--- config.mk ---
export PLATFORM = asap7
export DESIGN_NAME = multicycle_ctrl_flat
export DESIGN_NICKNAME = d
export VERILOG_FILES = /design/src/rtl/multicycle_ctrl_pkg.sv /design/src/rtl/multicycle_ctrl_if.sv /design/src/rtl/multicycle_ctrl_mem_wait_timer.sv /design/src/rtl/multicycle_ctrl.sv /design/src/flat_wrapper.sv
export SDC_FILE = /design/constraint.sdc
export NUM_CORES = 1
export LEC_CHECK = 0
export BUFFER_PORTS_ARGS = -buffer_cell BUFx2_ASAP7_75t_R
export CAP_MARGIN = 10
export CELL_PAD_IN_SITES_DETAIL_PLACEMENT = 0
export CELL_PAD_IN_SITES_GLOBAL_PLACEMENT = 2
export CORE_ASPECT_RATIO = 1.5
export CORE_MARGIN = 3
export CORE_UTILIZATION = 34
export CORNER = TC
export CTS_CLUSTER_DIAMETER = 30
export CTS_CLUSTER_SIZE = 40
export DETAILED_ROUTE_END_ITERATION = 8
export PLACE_DENSITY_LB_ADDON = 0.1
export SYNTH_ARGS = -nofsm -noshare
export SYNTH_HDL_FRONTEND = slang
export SYNTH_SLANG_ARGS = --single-unit
--- constraint.sdc ---
# times in ps, capacitances in fF
create_clock -name clk -period 475 [get_ports clk]
set_input_delay 142.5 -clock clk [delete_from_list [all_inputs] [get_ports clk]]
set_output_delay 142.5 -clock clk [all_outputs]
set_load 0.5 [all_outputs]
--- src/rtl/multicycle_ctrl_pkg.sv ---
// Shared definitions for the multi-cycle RV32I control FSM: states, opcodes,
// datapath mux selects, ALU op and fault encodings, and opcode-to-format decode.
package multicycle_ctrl_pkg;

  typedef enum logic [3:0] {
    FETCH,
    DECODE,
    MEMADR,
    MEM_RD,
    MEM_WR,
    EXEC_R,
    EXEC_I,
    WB_ALU,
    WB_MEM,
    BRANCH,
    JAL,
    FAULT
  } state_t;

  // RV32I major opcodes handled by this core subset
  localparam logic [6:0] OP_R      = 7'b0110011;
  localparam logic [6:0] OP_I      = 7'b0010011;
  localparam logic [6:0] OP_LOAD   = 7'b0000011;
  localparam logic [6:0] OP_STORE  = 7'b0100011;
  localparam logic [6:0] OP_BRANCH = 7'b1100011;
  localparam logic [6:0] OP_JAL    = 7'b1101111;

  // ALU operand A select
  localparam logic [1:0] SRC_A_PC     = 2'b00;
  localparam logic [1:0] SRC_A_RS1    = 2'b01;
  localparam logic [1:0] SRC_A_OLD_PC = 2'b10;

  // ALU operand B select
  localparam logic [1:0] SRC_B_RS2  = 2'b00;
  localparam logic [1:0] SRC_B_FOUR = 2'b01;
  localparam logic [1:0] SRC_B_IMM  = 2'b10;

  // PC source select
  localparam logic [1:0] PC_SRC_ALU    = 2'b00;
  localparam logic [1:0] PC_SRC_ALUOUT = 2'b01;

  // Register-file writeback source select
  localparam logic [1:0] WB_SRC_ALUOUT = 2'b00;
  localparam logic [1:0] WB_SRC_MDR    = 2'b01;
  localparam logic [1:0] WB_SRC_PC     = 2'b10;

  // ALU operation
  localparam logic [1:0] ALU_ADD   = 2'b00;
  localparam logic [1:0] ALU_SUB   = 2'b01;
  localparam logic [1:0] ALU_FUNCT = 2'b10;

  // Fault codes
  localparam logic [1:0] FAULT_NONE    = 2'b00;
  localparam logic [1:0] FAULT_ILLEGAL = 2'b01;
  localparam logic [1:0] FAULT_TIMEOUT = 2'b10;

  typedef enum logic [2:0] {
    FMT_R,
    FMT_I,
    FMT_LOAD,
    FMT_STORE,
    FMT_B,
    FMT_J,
    FMT_ILLEGAL
  } instr_format;

  // Classify a 32-bit instruction by its major opcode
  function automatic instr_format decode32_format(input logic [6:0] op);
    case (op)
      OP_R:      return FMT_R;
      OP_I:      return FMT_I;
      OP_LOAD:   return FMT_LOAD;
      OP_STORE:  return FMT_STORE;
      OP_BRANCH: return FMT_B;
      OP_JAL:    return FMT_J;
      default:   return FMT_ILLEGAL;
    endcase
  endfunction

endpackage

--- src/rtl/multicycle_ctrl_if.sv ---
// Unified-memory request/ready handshake between the controller and memory.
interface multicycle_ctrl_if;
  logic mem_req;
  logic mem_we;
  logic iord;
  logic mem_ready;

  modport master (output mem_req, output mem_we, output iord, input mem_ready);
  modport slave  (input mem_req, input mem_we, input iord, output mem_ready);
endinterface

--- src/rtl/multicycle_ctrl_mem_wait_timer.sv ---
// Counts stalled memory cycles and flags the cycle on which the wait limit
// is reached without a ready response.
module mem_wait_timer #(
  parameter int unsigned MEM_TIMEOUT = 16
) (
  input  logic clk,
  input  logic rst_n,
  input  logic req,
  input  logic ready,
  input  logic clr,
  output logic expired
);

  localparam int unsigned W = (MEM_TIMEOUT > 2) ? $clog2(MEM_TIMEOUT) : 1;
  localparam logic [W-1:0] LIMIT = W'(MEM_TIMEOUT - 1);
  localparam logic [W-1:0] ONE   = {{(W-1){1'b0}}, 1'b1};

  logic [W-1:0] wait_cnt;

  // Count stalled request cycles; cleared on completion or state change
  always_ff @(posedge clk) begin
    // NOTE: non-blocking assignments for all clocked state so every register
    // samples pre-edge values regardless of process evaluation order.
    if (!rst_n || clr || (req && ready)) begin
      wait_cnt <= '0;
    end else if (req) begin
      wait_cnt <= wait_cnt + ONE;
    end
  end

  // A ready on the limit cycle wins over the timeout
  assign expired = req && !ready && (wait_cnt == LIMIT);

endmodule

--- src/rtl/multicycle_ctrl.sv ---
// Multi-cycle control FSM for an RV32I subset (R-type, lw, addi, sw, beq,
// jal) driving a shared-memory single-ALU datapath.
module multicycle_ctrl
  import multicycle_ctrl_pkg::*;
#(
  parameter int unsigned MEM_TIMEOUT = 16,
  parameter int unsigned CNT_W       = 32
) (
  input  logic                 clk,
  input  logic                 rst_n,
  input  logic                 run,
  input  logic [6:0]           opcode,
  input  logic                 zero,
  multicycle_ctrl_if.master    mem,
  output logic                 ir_write,
  output logic                 pc_en,
  output logic [1:0]           pc_src,
  output logic [1:0]           alu_src_a,
  output logic [1:0]           alu_src_b,
  output logic [1:0]           alu_op,
  output logic                 reg_write,
  output logic [1:0]           mem_to_reg,
  output logic                 retire,
  output logic [CNT_W-1:0]     instret,
  output logic                 fault,
  output logic [1:0]           fault_code
);

  localparam logic [CNT_W-1:0] CNT_ONE = {{(CNT_W-1){1'b0}}, 1'b1};

  state_t           state_q, state_d;
  logic [1:0]       code_d;
  logic             mem_req_c, mem_we_c, iord_c;
  logic             timeout;
  logic [CNT_W-1:0] instret_q;
  logic             fault_q;
  logic [1:0]       fault_code_q;

  // Memory request: FETCH only while run is high, plus the data-access states
  assign mem_req_c = rst_n && (((state_q == FETCH) && run) ||
                               (state_q == MEM_RD) || (state_q == MEM_WR));

  mem_wait_timer #(.MEM_TIMEOUT(MEM_TIMEOUT)) u_timer (
    .clk     (clk),
    .rst_n   (rst_n),
    .req     (mem_req_c),
    .ready   (mem.mem_ready),
    .clr     (state_d != state_q),
    .expired (timeout)
  );

  // Next-state and datapath control decode
  always_comb begin
    // NOTE: every output gets a default before the case so no path leaves a
    // signal unassigned, which would otherwise infer a latch.
    state_d    = state_q;
    code_d     = FAULT_NONE;
    mem_we_c   = 1'b0;
    iord_c     = 1'b0;
    ir_write   = 1'b0;
    pc_en      = 1'b0;
    pc_src     = PC_SRC_ALU;
    alu_src_a  = SRC_A_PC;
    alu_src_b  = SRC_B_RS2;
    alu_op     = ALU_ADD;
    reg_write  = 1'b0;
    mem_to_reg = WB_SRC_ALUOUT;
    retire     = 1'b0;
    if (rst_n) begin
      unique case (state_q)
        FETCH: begin
          if (run) begin
            alu_src_b = SRC_B_FOUR;
            if (mem.mem_ready) begin
              ir_write = 1'b1;
              pc_en    = 1'b1;
              state_d  = DECODE;
            end else if (timeout) begin
              state_d = FAULT;
              code_d  = FAULT_TIMEOUT;
            end
          end
        end
        DECODE: begin
          alu_src_a = SRC_A_OLD_PC;
          alu_src_b = SRC_B_IMM;
          unique case (decode32_format(opcode))
            FMT_R:             state_d = EXEC_R;
            FMT_I:             state_d = EXEC_I;
            FMT_LOAD, FMT_STORE: state_d = MEMADR;
            FMT_B:             state_d = BRANCH;
            FMT_J:             state_d = JAL;
            default: begin
              state_d = FAULT;
              code_d  = FAULT_ILLEGAL;
            end
          endcase
        end
        MEMADR: begin
          alu_src_a = SRC_A_RS1;
          alu_src_b = SRC_B_IMM;
          state_d   = (opcode == OP_LOAD) ? MEM_RD : MEM_WR;
        end
        MEM_RD: begin
          iord_c = 1'b1;
          if (mem.mem_ready) begin
            state_d = WB_MEM;
          end else if (timeout) begin
            state_d = FAULT;
            code_d  = FAULT_TIMEOUT;
          end
        end
        MEM_WR: begin
          iord_c   = 1'b1;
          mem_we_c = 1'b1;
          if (mem.mem_ready) begin
            retire  = 1'b1;
            state_d = FETCH;
          end else if (timeout) begin
            state_d = FAULT;
            code_d  = FAULT_TIMEOUT;
          end
        end
        EXEC_R: begin
          alu_src_a = SRC_A_RS1;
          alu_src_b = SRC_B_RS2;
          alu_op    = ALU_FUNCT;
          state_d   = WB_ALU;
        end
        EXEC_I: begin
          alu_src_a = SRC_A_RS1;
          alu_src_b = SRC_B_IMM;
          state_d   = WB_ALU;
        end
        WB_ALU: begin
          reg_write = 1'b1;
          retire    = 1'b1;
          state_d   = FETCH;
        end
        WB_MEM: begin
          reg_write  = 1'b1;
          mem_to_reg = WB_SRC_MDR;
          retire     = 1'b1;
          state_d    = FETCH;
        end
        BRANCH: begin
          alu_src_a = SRC_A_RS1;
          alu_src_b = SRC_B_RS2;
          alu_op    = ALU_SUB;
          pc_src    = PC_SRC_ALUOUT;
          pc_en     = zero;
          retire    = 1'b1;
          state_d   = FETCH;
        end
        JAL: begin
          reg_write  = 1'b1;
          mem_to_reg = WB_SRC_PC;
          pc_en      = 1'b1;
          pc_src     = PC_SRC_ALUOUT;
          retire     = 1'b1;
          state_d    = FETCH;
        end
        FAULT:   state_d = FAULT;
        default: state_d = FETCH;
      endcase
    end
  end

  // State, retired-instruction count and sticky fault registers
  always_ff @(posedge clk) begin
    if (!rst_n) begin
      state_q      <= FETCH;
      instret_q    <= '0;
      fault_q      <= 1'b0;
      fault_code_q <= FAULT_NONE;
    end else begin
      state_q <= state_d;
      if (retire) begin
        instret_q <= instret_q + CNT_ONE;
      end
      if ((state_d == FAULT) && (state_q != FAULT)) begin
        fault_q      <= 1'b1;
        fault_code_q <= code_d;
      end
    end
  end

  assign mem.mem_req = mem_req_c;
  assign mem.mem_we  = mem_we_c;
  assign mem.iord    = iord_c;
  assign instret     = instret_q;
  assign fault       = fault_q;
  assign fault_code  = fault_code_q;

endmodule

--- src/flat_wrapper.sv ---
// flat-port wrapper written by rule: the top's interface ports become plain ports
module multicycle_ctrl_flat import multicycle_ctrl_pkg::*;
#(
  parameter int unsigned MEM_TIMEOUT = 16,
  parameter int unsigned CNT_W       = 32
)
  (clk, rst_n, run, opcode, zero, ir_write, pc_en, pc_src, alu_src_a, alu_src_b, alu_op, reg_write, mem_to_reg, retire, instret, fault, fault_code, mem_mem_req, mem_mem_we, mem_iord, mem_mem_ready);
  multicycle_ctrl_if mem_i ();
  input  logic clk;
  input  logic rst_n;
  input  logic run;
  input  logic [6:0] opcode;
  input  logic zero;
  output logic ir_write;
  output logic pc_en;
  output logic [1:0] pc_src;
  output logic [1:0] alu_src_a;
  output logic [1:0] alu_src_b;
  output logic [1:0] alu_op;
  output logic reg_write;
  output logic [1:0] mem_to_reg;
  output logic retire;
  output logic [CNT_W-1:0] instret;
  output logic fault;
  output logic [1:0] fault_code;
  output wire logic [$bits(mem_i.mem_req)-1:0] mem_mem_req;
  output wire logic [$bits(mem_i.mem_we)-1:0] mem_mem_we;
  output wire logic [$bits(mem_i.iord)-1:0] mem_iord;
  input wire logic [$bits(mem_i.mem_ready)-1:0] mem_mem_ready;
  assign mem_mem_req = mem_i.mem_req;
  assign mem_mem_we = mem_i.mem_we;
  assign mem_iord = mem_i.iord;
  assign mem_i.mem_ready = mem_mem_ready;
  multicycle_ctrl #(.MEM_TIMEOUT(MEM_TIMEOUT), .CNT_W(CNT_W)) u_core (.clk(clk), .rst_n(rst_n), .run(run), .opcode(opcode), .zero(zero), .mem(mem_i), .ir_write(ir_write), .pc_en(pc_en), .pc_src(pc_src), .alu_src_a(alu_src_a), .alu_src_b(alu_src_b), .alu_op(alu_op), .reg_write(reg_write), .mem_to_reg(mem_to_reg), .retire(retire), .instret(instret), .fault(fault), .fault_code(fault_code));
endmodule
==> impl_metrics.toml, run 1 <==
[outcome]
outcome = "finished, final reports clean"

[cells_and_area]
n_antenna_cell = 0
syn_to_final_growth_pct = 20.48
instances_no_fill = 468
nets = 387
final_layout_size_suffix_gt1_share_pct = 39.63

[setup_path]
crit_required_ps = 333
start_kind = "register"
critical_path.top_delay_family = "flip-flops"
cp-end-kind = "output pin"
critPathBufInv = 3
worst-r2r-cell-count = 9
rr_endpoint = "u_core.instret[29]"
slowest_stage = "DFFHQNx1"
r2r_start = "u_core.state_q[2]"
critPathMaxStageDelay_ps = 76
crit_path_max_fanout = 10
r2r_slack_ps = 73
path_cells = "BUFx3 -> INVx1 -> AND2x2 -> OA21x2 -> AO21x1 -> AND2x2 -> BUFx2"
crit_top_cell = "AND2x2"
crit_arrival_ps = 311
crit_type = "reg -> out"

[drt]
dr.first_iter.drc_count = 70
wl_per_cell_microns = 2.004
wirelength_microns = 938
vias_per_cell = 6.026
ant_nets = 0
remaining_drc_errors = 0
drt_pre_antenna_iters = 3
vias = 2820

[placed_design]
place.port_buffers = 62
hpwlAfterDp_microns = 773
dp_cells = 460
gp_congestion = 0.5316

[job]
cap_violations = 0

[clock_network]
postCtsSetupBuffers = 0
ctsRootBufferMaster = "BUFx4"
cts_buffer_depth = 2
cts_tree = "done"
path_clk_slew_ps = 26
numCtsBuffers = 5
cts_sinks = 43
clock_latency_ps = 57
htree_levels = 2

[die]
dieArea_sq_um = 274.0
io_pins = 64
rows = 46
die_y_microns = 18.83
initial_core_util_pct = 35.42
die_w_microns = 14.55
core_sq_um = 105.3

[power_and_ir_drop]
p_leak_nw = 44.88
irDropWorstVdd_mv = 1.243
power.density_mw_per_mm2 = 4848

[global_route]
gr-total-overflow = 0
grt_first_pass_wirelength_microns = 1421
grt_use_total_pct = 4.065
grt_pass1_vias = 2598
grt_max_degree = 29

[worst_hold_path]
hold_path_depth = 2
worstHoldEndpoint = "u_core.fault"
hp-class = "reg -> reg"
hp-start = "u_core.fault"

[synthesis]
seq_area_frac_synth_pct = 33.62
synthCells = 310
syn-cell-area_sq_um = 37.30
async_flop_share_pct = 0
yosysWarnings = 1
synth-seq-cells = 43
avgSynthCellArea_sq_um = 0.1203
synthDistinctLibCells = 34
synth.net_count = 322
synth-main-ff-cell = "DFFHQNx1"

[timing]
max_freq_mhz = 2205
tightest_slew_ps = 75.31
fin_crit_sh_pct = 95.47
tns_ps = 0
timing.hold.ws_ps = 67.95
finClkSkew_ps = 3.821
min_period_ps = 453.5
setup_viol = 0
rsz0062_at_grt = "no"
slew_viol_final = 0
max_slew_margin_pct = 76.46
hold_violations = 0
## how the worst max path moves through the flow
stage / to / slack, ps / cells past startpoint / startpoint
CTS: pc_en / 9 / 5 / u_core.state_q[2]
global route: pc_en / 10 / 6 / u_core.state_q[0]
global placement: u_core.instret[29] / 25 / 9 / mem_mem_ready
detailed placement: u_core.instret[31] / 21 / 9 / mem_mem_ready
finish: alu_src_a[0] / 22 / 7 / u_core.state_q[0]
floorplan: u_core.instret[29] / 35 / 9 / mem_mem_ready
## cells in the final DEF (no fill, tap or decap), types with 9 or more instances in the layout
master / n
BUFx2: 64
INVx1: 49
DFFHQNx1: 42
AND2x2: 25
OR3x1: 23
AND3x1: 22
OAI21x1: 19
OR4x1: 12
XNOR2x2: 12
NAND2x1: 11
BUFx3: 10
AND4x1: 9
OA21x2: 9
## routing by layer
layer	global-route usage, %	up-vias	wire length, microns	part of all wire [%]
M1	-	1178	-	-
M2	7.147	1496	323	34
M3	8.536	113	472	50
M4	2.515	33	99	11
M5	1.521	0	43	4.6
M6	0	0	0	0
M7	0	-	0	0
## report_power, final
part	internal (W)	switching, W	total [W]
combinational	0.0000182	0.0000214	0.0000396
sequential	0.000109	0.00000272	0.000112
clock	0.0000320	0.0000343	0.0000663
total	0.000159	0.0000584	0.000218
## registers in the layout (all words and copies together) (netlist names)
signal and flops:
u_core.u_timer.wait_cnt 4, u_core.fault_code 2, u_core.state_q 4, u_core.instret 32, u_core.fault 1
## worst reg2reg max path, stage by stage (launching register included)
cell	delay, ps
DFFHQNx2	89
INVx5	23
AND4x1	35
OAI21x1	16
AO211x2	29
OR5x1	76
OR3x1	46
BUFx3	31
OAI21x1	17
AND3x2	29
## logic make-up after synthesis
family / share of synthesized area, %
simple gates: 33.27
buf+inv: 9.734
compound gates: 16.22
flops: 33.62
xor+xnor: 7.037
other cells: 0.1173
## repair_timing
item,CTS,global route
gates resized for setup,0,1
setup endpoints to repair,0,1
hold buffers,0,0
## cell usage after synthesis (all sizes together), types with 8 or more instances
cell | instances | area share, %
OR4 | 12 | 3.3
DFFHQN | 43 | 34
NAND2 | 11 | 2.6
INV | 51 | 6.2
AND4 | 9 | 2.5
OA21 | 9 | 2.5
AND2 | 26 | 6.3
OAI21 | 19 | 5.9
OR3 | 23 | 5.4
OR2 | 8 | 1.9
AND3 | 27 | 6.5
BUF | 14 | 3.5
XNOR2 | 16 | 7.0
## layout make-up
class	count	area [sq um]
Tap cell	92	2.683
Multi-Input combinational cell	201	21.08
Timing Repair Buffer	72	5.395
Clock buffer	8	0.8602
Sequential cell	43	12.55
Inverter	51	2.318
Fill cell	601	60.36
Tie cell	1	0.04374
## through the flow
| stage | cell area [sq um] | worst slack [ps] | power, W | utilization, % |
|---|---|---|---|---|
| after floorplan | 37.30 | 35.04 | 0.0001474 | - |
| after global placement | 44.06 | 25.05 | 0.0001568 | 41.84 |
| after detailed placement | 44.06 | 20.88 | 0.0001566 | 41.84 |
| after CTS | 44.92 | 8.633 | 0.0002204 | 42.66 |
| after global routing | 44.94 | 10.48 | 0.0002250 | 42.68 |
| final | 44.94 | 21.53 | 0.0002179 | 42.68 |
Note: power is estimated with default switching activity, not from simulation.
==> run 2, diff against run 1 <==
Settings changed: CORE_UTILIZATION 34 to 37, GPL_TIMING_DRIVEN set to 1.
Clock period 475 ps to 525 ps, I/O delays scaled along.
==> run 2 against run 1 <==
  * Utilization rose by 3.1 points
  * Clock-buffer cell count did not move
  * Power fell by 11%
  * Largest power group unchanged
  * Combinational power fell by 14%
  * Critical endpoint is now pc_en
==> impl_metrics.toml, run 2 (synthesized netlist as in run 1, its figures left out) <==
[power_and_ir_drop]
clkPwrFrac_pct = 29.6
swShare_pct = 27.37
p_comb_share_pct = 17.5
power.density_mw_per_mm2 = 4369
irDropWorstVdd_mv = 1.362
power_frac_seq_pct = 52.9
switchingPower_w = 0.00005299
p_int_w = 0.0001406
p_leak_nw = 43.86

[worst_hold_path]
hp-start = "u_core.fault"
hp-class = "reg -> reg"

[placed_design]
dp_slack_ps = 24.23
place.port_buffers = 62
dp_cells = 451
hpwlAfterDp_microns = 750.8
gp_congestion = 0.5265

[setup_path]
cp-end-kind = "output pin"
startpoint = "u_core.state_q[2]"
crit_type = "reg -> out"
crit_top_cell = "AND2x2"
crit_path_max_fanout = 10
slowest_stage = "DFFHQNx1"
path_cells = "AND2x2 -> AND4x1 -> AND2x2 -> AO221x1 -> BUFx2"
critPathBufInv = 1
crit_required_ps = 368
crit_arrival_ps = 323
critPathMaxStageDelay_ps = 98
r2r_start = "u_core.state_q[0]"
critical_path.top_delay_family = "simple AND/OR/NAND/NOR gates"
start_kind = "register"

[clock_network]
cts_resized = 0
holdBufCountCts = 0
clock_latency_ps = 57
ctsRootBufferMaster = "BUFx4"
htree_levels = 2
cts_buffer_depth = 2
postCtsSetupBuffers = 0
numCtsBuffers = 5
path_clk_slew_ps = 24
cts_tree = "done"
cts_sinks = 43

[global_route]
grt_use_total_pct = 4.196
grt_max_degree = 26
grt_first_pass_wirelength_microns = 1391
grt_pass1_vias = 2647
gr-total-overflow = 0

[cells_and_area]
fill_cells = 603
largest_reg_flops = 32
instances_no_fill = 459
regArea_sq_um = 12.54
n_antenna_cell = 0
layout_common_cells = "BUFx2, INVx1, DFFHQNx1, AND2x2, OR3x1"
syn_to_final_growth_pct = 18.84
final_layout_size_suffix_gt1_share_pct = 38.54
nets = 382
utilization_pct = 45.76
final_common_cell = "BUFx2"
multiInputGateArea_sq_um = 21.08

[die]
initial_core_util_pct = 38.50
core_sq_um = 96.87
rows = 44
io_pins = 64
dieArea_sq_um = 259.7
die_w_microns = 14.20
die_y_microns = 18.30

[timing]
max_freq_mhz = 2082
timing.hold.ws_ps = 68.21
max_slew_margin_pct = 66.71
rsz0062_at_grt = "no"
fin_crit_sh_pct = 91.48
tns_ps = 0
tightest_slew_ps = 106.5
slew_viol_final = 0
setup_viol = 0
min_period_ps = 480.2
worst_slack_ps = 44.75
finClkSkew_ps = 2.981
hold_violations = 0

[drt]
drt_pre_antenna_iters = 3
wl_per_cell_microns = 1.993
vias = 2809
wirelength_microns = 915
remaining_drc_errors = 0
vias_per_cell = 6.120
ant_nets = 0
dr.first_iter.drc_count = 96

[outcome]
outcome = "finished, final reports clean"

[job]
cap_violations = 0
-- run 2: changes by cell type in the layout (fill, tap and decap cells not counted), sizes merged --
cell	before	now
BUF	80	75
-- run 2: metrics by stage --
stage / area [sq um] / total power, W
detailed placement: 43.51 / 0.0001406
floorplan: 37.30 / 0.0001334
CTS: 44.32 / 0.0001954
global route: 44.32 / 0.0001997
global placement: 43.51 / 0.0001408
finish: 44.32 / 0.0001936
-- run 2: path summary, 6_finish.rpt --
check | end | cells past startpoint | slack (ps)
hold reg to reg | u_core.fault | 2 | 68
setup / recovery | pc_en | 5 | 45
setup reg to reg | u_core.instret[23] | 8 | 86
hold / removal | u_core.fault | 2 | 68
-- run 2: final cells by class --
cell class / instances / share of cell area, %
Sequential cell: 43 / 28.29
Timing Repair Buffer: 67 / 11.18
Tie cell: 1 / 0.09868
Multi-Input combinational cell: 201 / 47.57
Tap cell: 88 / 5.789
Inverter: 51 / 5.230
Clock buffer: 8 / 1.842
-- run 2: tightest hold or removal path, delay by kind of cell (launching register included) --
family | cells | cell delay (ps)
DFF | 1 | 51
buffers and inverters | 1 | 10
AOI/OAI and AO/OA | 1 | 24
-- run 2: power groups by stage --
stage / registers [W] / clock network, W / logic (W)
2_1_floorplan: 0.000104 / 0 / 0.0000294
3_3_place_gp: 0.000107 / 0 / 0.0000342
3_5_place_dp: 0.000107 / 0 / 0.0000340
4_1_cts: 0.000102 / 0.0000589 / 0.0000342
5_1_grt: 0.000102 / 0.0000616 / 0.0000356
6_report: 0.000102 / 0.0000574 / 0.0000339
-- run 2: metal layers --
layer  up-vias  wire length, microns  GRT usage [%]
M3         133                   468          8.968
M4          43                    99          2.553
M5           0                    48          1.728
M1        1168                     -              -
M2        1465                   298          7.107
M7           -                     0              0
M6           0                     0              0
==> run 3, diff against run 2 <==
Settings changed: CAP_MARGIN 10 to not set, SYNTH_HIERARCHICAL set to 1, SYNTH_MINIMUM_KEEP_SIZE set to 0.
==> run 3 against run 2 <==
  * First-iteration DRC count fell by 59%
  * Clock power up 9.1%
  * Clock skew rose by 1.2 ps
  * Die area is 4.5% higher
  * Global-route usage rose by 0.22 points
  * Sequential power about the same
  * Synthesized area rose by 7.3%
  * Via count is 12% higher
  * Cell count is 10% higher
  * Sequential share of layout area fell by 2.9 points
==> impl_metrics.toml, run 3 <==
[outcome]
outcome = "finished, final reports clean"

[synthesis]
synth_common_cells = "INVx1, DFFHQNx1, AND2x2"
synth-seq-cells = 43
yosysWarnings = 34
synth_top_area_share_pct = 31.33
synth.net_count = 350
async_flop_share_pct = 0
avgSynthCellArea_sq_um = 0.1184
synthDistinctLibCells = 33
synth.most_common_cell = "INVx1"
synth_area_leaders = "DFFHQNx1, AND2x2, INVx1, XNOR2x2, AND3x1"
synth_area_leader_cell = "DFFHQNx1"
syn-cell-area_sq_um = 40.02
seq_area_frac_synth_pct = 31.33
synth-main-ff-cell = "DFFHQNx1"
synthCells = 338

[setup_path]
crit_type = "reg -> reg"
crit_path_max_fanout = 4
crit_arrival_ps = 561
slowest_stage = "DFFHQNx1"
path_cells = "NOR2x1 -> AND2x2 -> OR2x2 -> AND3x4 -> OR2x6 -> INVx4 -> OR4x1 -> NOR3x1 -> AND2x2 -> OA211x2 -> OR4x1 -> AO21x2 -> AO22x1 -> OR3x1 -> INVx1 -> OA211x2 -> AND3x2"
r2r_start = "u_core/state_q[1]"
cp-end-kind = "register"
critPathMaxStageDelay_ps = 72
start_kind = "register"
worst-r2r-cell-count = 17
r2r_slack_ps = 11
rr_endpoint = "u_core/u_timer/wait_cnt[2]"
crit_required_ps = 572

[clock_network]
cts_buffer_depth = 2
ctsRootBufferMaster = "BUFx4"
numCtsBuffers = 5
htree_levels = 2
cts_tree = "done"
cts_sinks = 43
path_clk_slew_ps = 27
clock_latency_ps = 58

[power_and_ir_drop]
power.density_mw_per_mm2 = 4325
irDropWorstVdd_mv = 1.679
p_leak_nw = 50.79

[timing]
hold_violations = 0
setup_viol = 0
timing.hold.ws_ps = 54.03
tightest_slew_ps = 87.95
max_freq_mhz = 1946
finClkSkew_ps = 4.185
min_period_ps = 513.8
tns_ps = 0
slew_viol_final = 0
fin_crit_sh_pct = 97.88
max_slew_margin_pct = 72.51

[drt]
wirelength_microns = 1002
remaining_drc_errors = 0
ant_nets = 0
vias = 3133
wl_per_cell_microns = 1.976
drt_pre_antenna_iters = 3
dr.first_iter.drc_count = 39
vias_per_cell = 6.179

[placed_design]
dp_cells = 496
place.port_buffers = 62
hpwlAfterDp_microns = 813.6
placed_area_sq_um = 48.13
gp_congestion = 0.5355

[global_route]
gr-total-overflow = 0
grt_pass1_vias = 3054
grt_first_pass_wirelength_microns = 1559
grt_max_degree = 45
grt_use_total_pct = 4.412

[die]
rows = 46
die_y_microns = 18.74
initial_core_util_pct = 38.25
io_pins = 64
die_w_microns = 14.49
core_sq_um = 104.6
dieArea_sq_um = 271.5

[cells_and_area]
final_common_cell = "BUFx2"
fill_cells = 626
regArea_sq_um = 12.55
nets = 426
layout_common_cells = "BUFx2, INVx1, DFFHQNx1, AND2x2, BUFx3"
instances_no_fill = 507
n_antenna_cell = 0
final_layout_size_suffix_gt1_share_pct = 44.82
multiInputGateArea_sq_um = 23.87
largest_reg_flops = 32
final_cell_area_sq_um = 49.44
syn_to_final_growth_pct = 23.53

[job]
cap_violations = 0

[worst_hold_path]
hp-start = "u_core/fault"
worstHoldEndpoint = "u_core/fault"
hp-class = "reg -> reg"
hold_path_depth = 1
==> run 3: per-stage QoR <==
step	setup slack, ps	power, W	util [%]
finish	11.16	0.0002138	47.25
global route	-0.8655	0.0002202	47.25
CTS	5.205	0.0002137	46.85
detailed placement	-45.68	0.0001541	46.00
global placement	-40.97	0.0001543	46.00
floorplan	-43.37	0.0001412	-
==> run 3: power by group <==
| group | leakage, nW | internal (W) | total (W) | switching [W] |
|---|---|---|---|---|
| registers | 9.47 | 0.0000990 | 0.000101 | 0.00000218 |
| logic | 40.2 | 0.0000255 | 0.0000501 | 0.0000245 |
| clock network | 1.11 | 0.0000273 | 0.0000626 | 0.0000353 |
==> run 3: how the worst max path moves through the flow <==
stage	endpoint	start	slack [ps]	depth (start not counted)
final	u_core/u_timer/wait_cnt[2]	u_core/state_q[1]	11	17
after global routing	u_core/u_timer/wait_cnt[1]	u_core/state_q[1]	-0.9	17
after CTS	pc_en	rst_n	5	6
after detailed placement	u_core/u_timer/wait_cnt[1]	run	-46	17
after global placement	u_core/u_timer/wait_cnt[1]	run	-41	17
after floorplan	u_core/u_timer/wait_cnt[1]	rst_n	-43	18
==> run 3: repair_timing <==
item,CTS,global route
setup endpoints to repair,0,4
resized for setup,0,4
hold buffers,0,0
setup buffers,0,3
==> run 3: layer usage <==
metal,GRT usage [%],wire [microns],up-vias
M1,-,-,1302
M5,1.417,45,0
M6,0,0,0
M2,8.116,357,1666
M3,9.485,505,129
M4,2.286,93,36
M7,0,0,-
==> run 3: logic make-up after synthesis <==
| logic type | Yosys count | synth area share (%) |
|---|---|---|
| AO/OA/AOI/OAI | 62 | 18.58 |
| XOR/XNOR | 17 | 6.958 |
| buffers and inverters | 75 | 10.02 |
| flip-flops | 43 | 31.33 |
| other | 1 | 0.1093 |
| AND/OR/NAND/NOR | 140 | 33.01 |
==> run 3: cell type report <==
class | instances | share of cell area, %
multi-input cells | 219 | 48.27
flip-flops and latches | 43 | 25.39
repair buffers | 88 | 13.92
well taps | 92 | 5.426
inverters | 56 | 5.102
clock buffers | 6 | 1.445
clock inverters | 2 | 0.3539
tie cells | 1 | 0.08847
==> run 3: critical path, delay by kind of cell (launching register included) <==
| family | cells | cell delay [ps] |
|---|---|---|
| AND/OR/NAND/NOR | 11 | 296 |
| AO/OA/AOI/OAI | 4 | 117 |
| flip-flops | 1 | 72 |
| buffers and inverters | 2 | 16 |
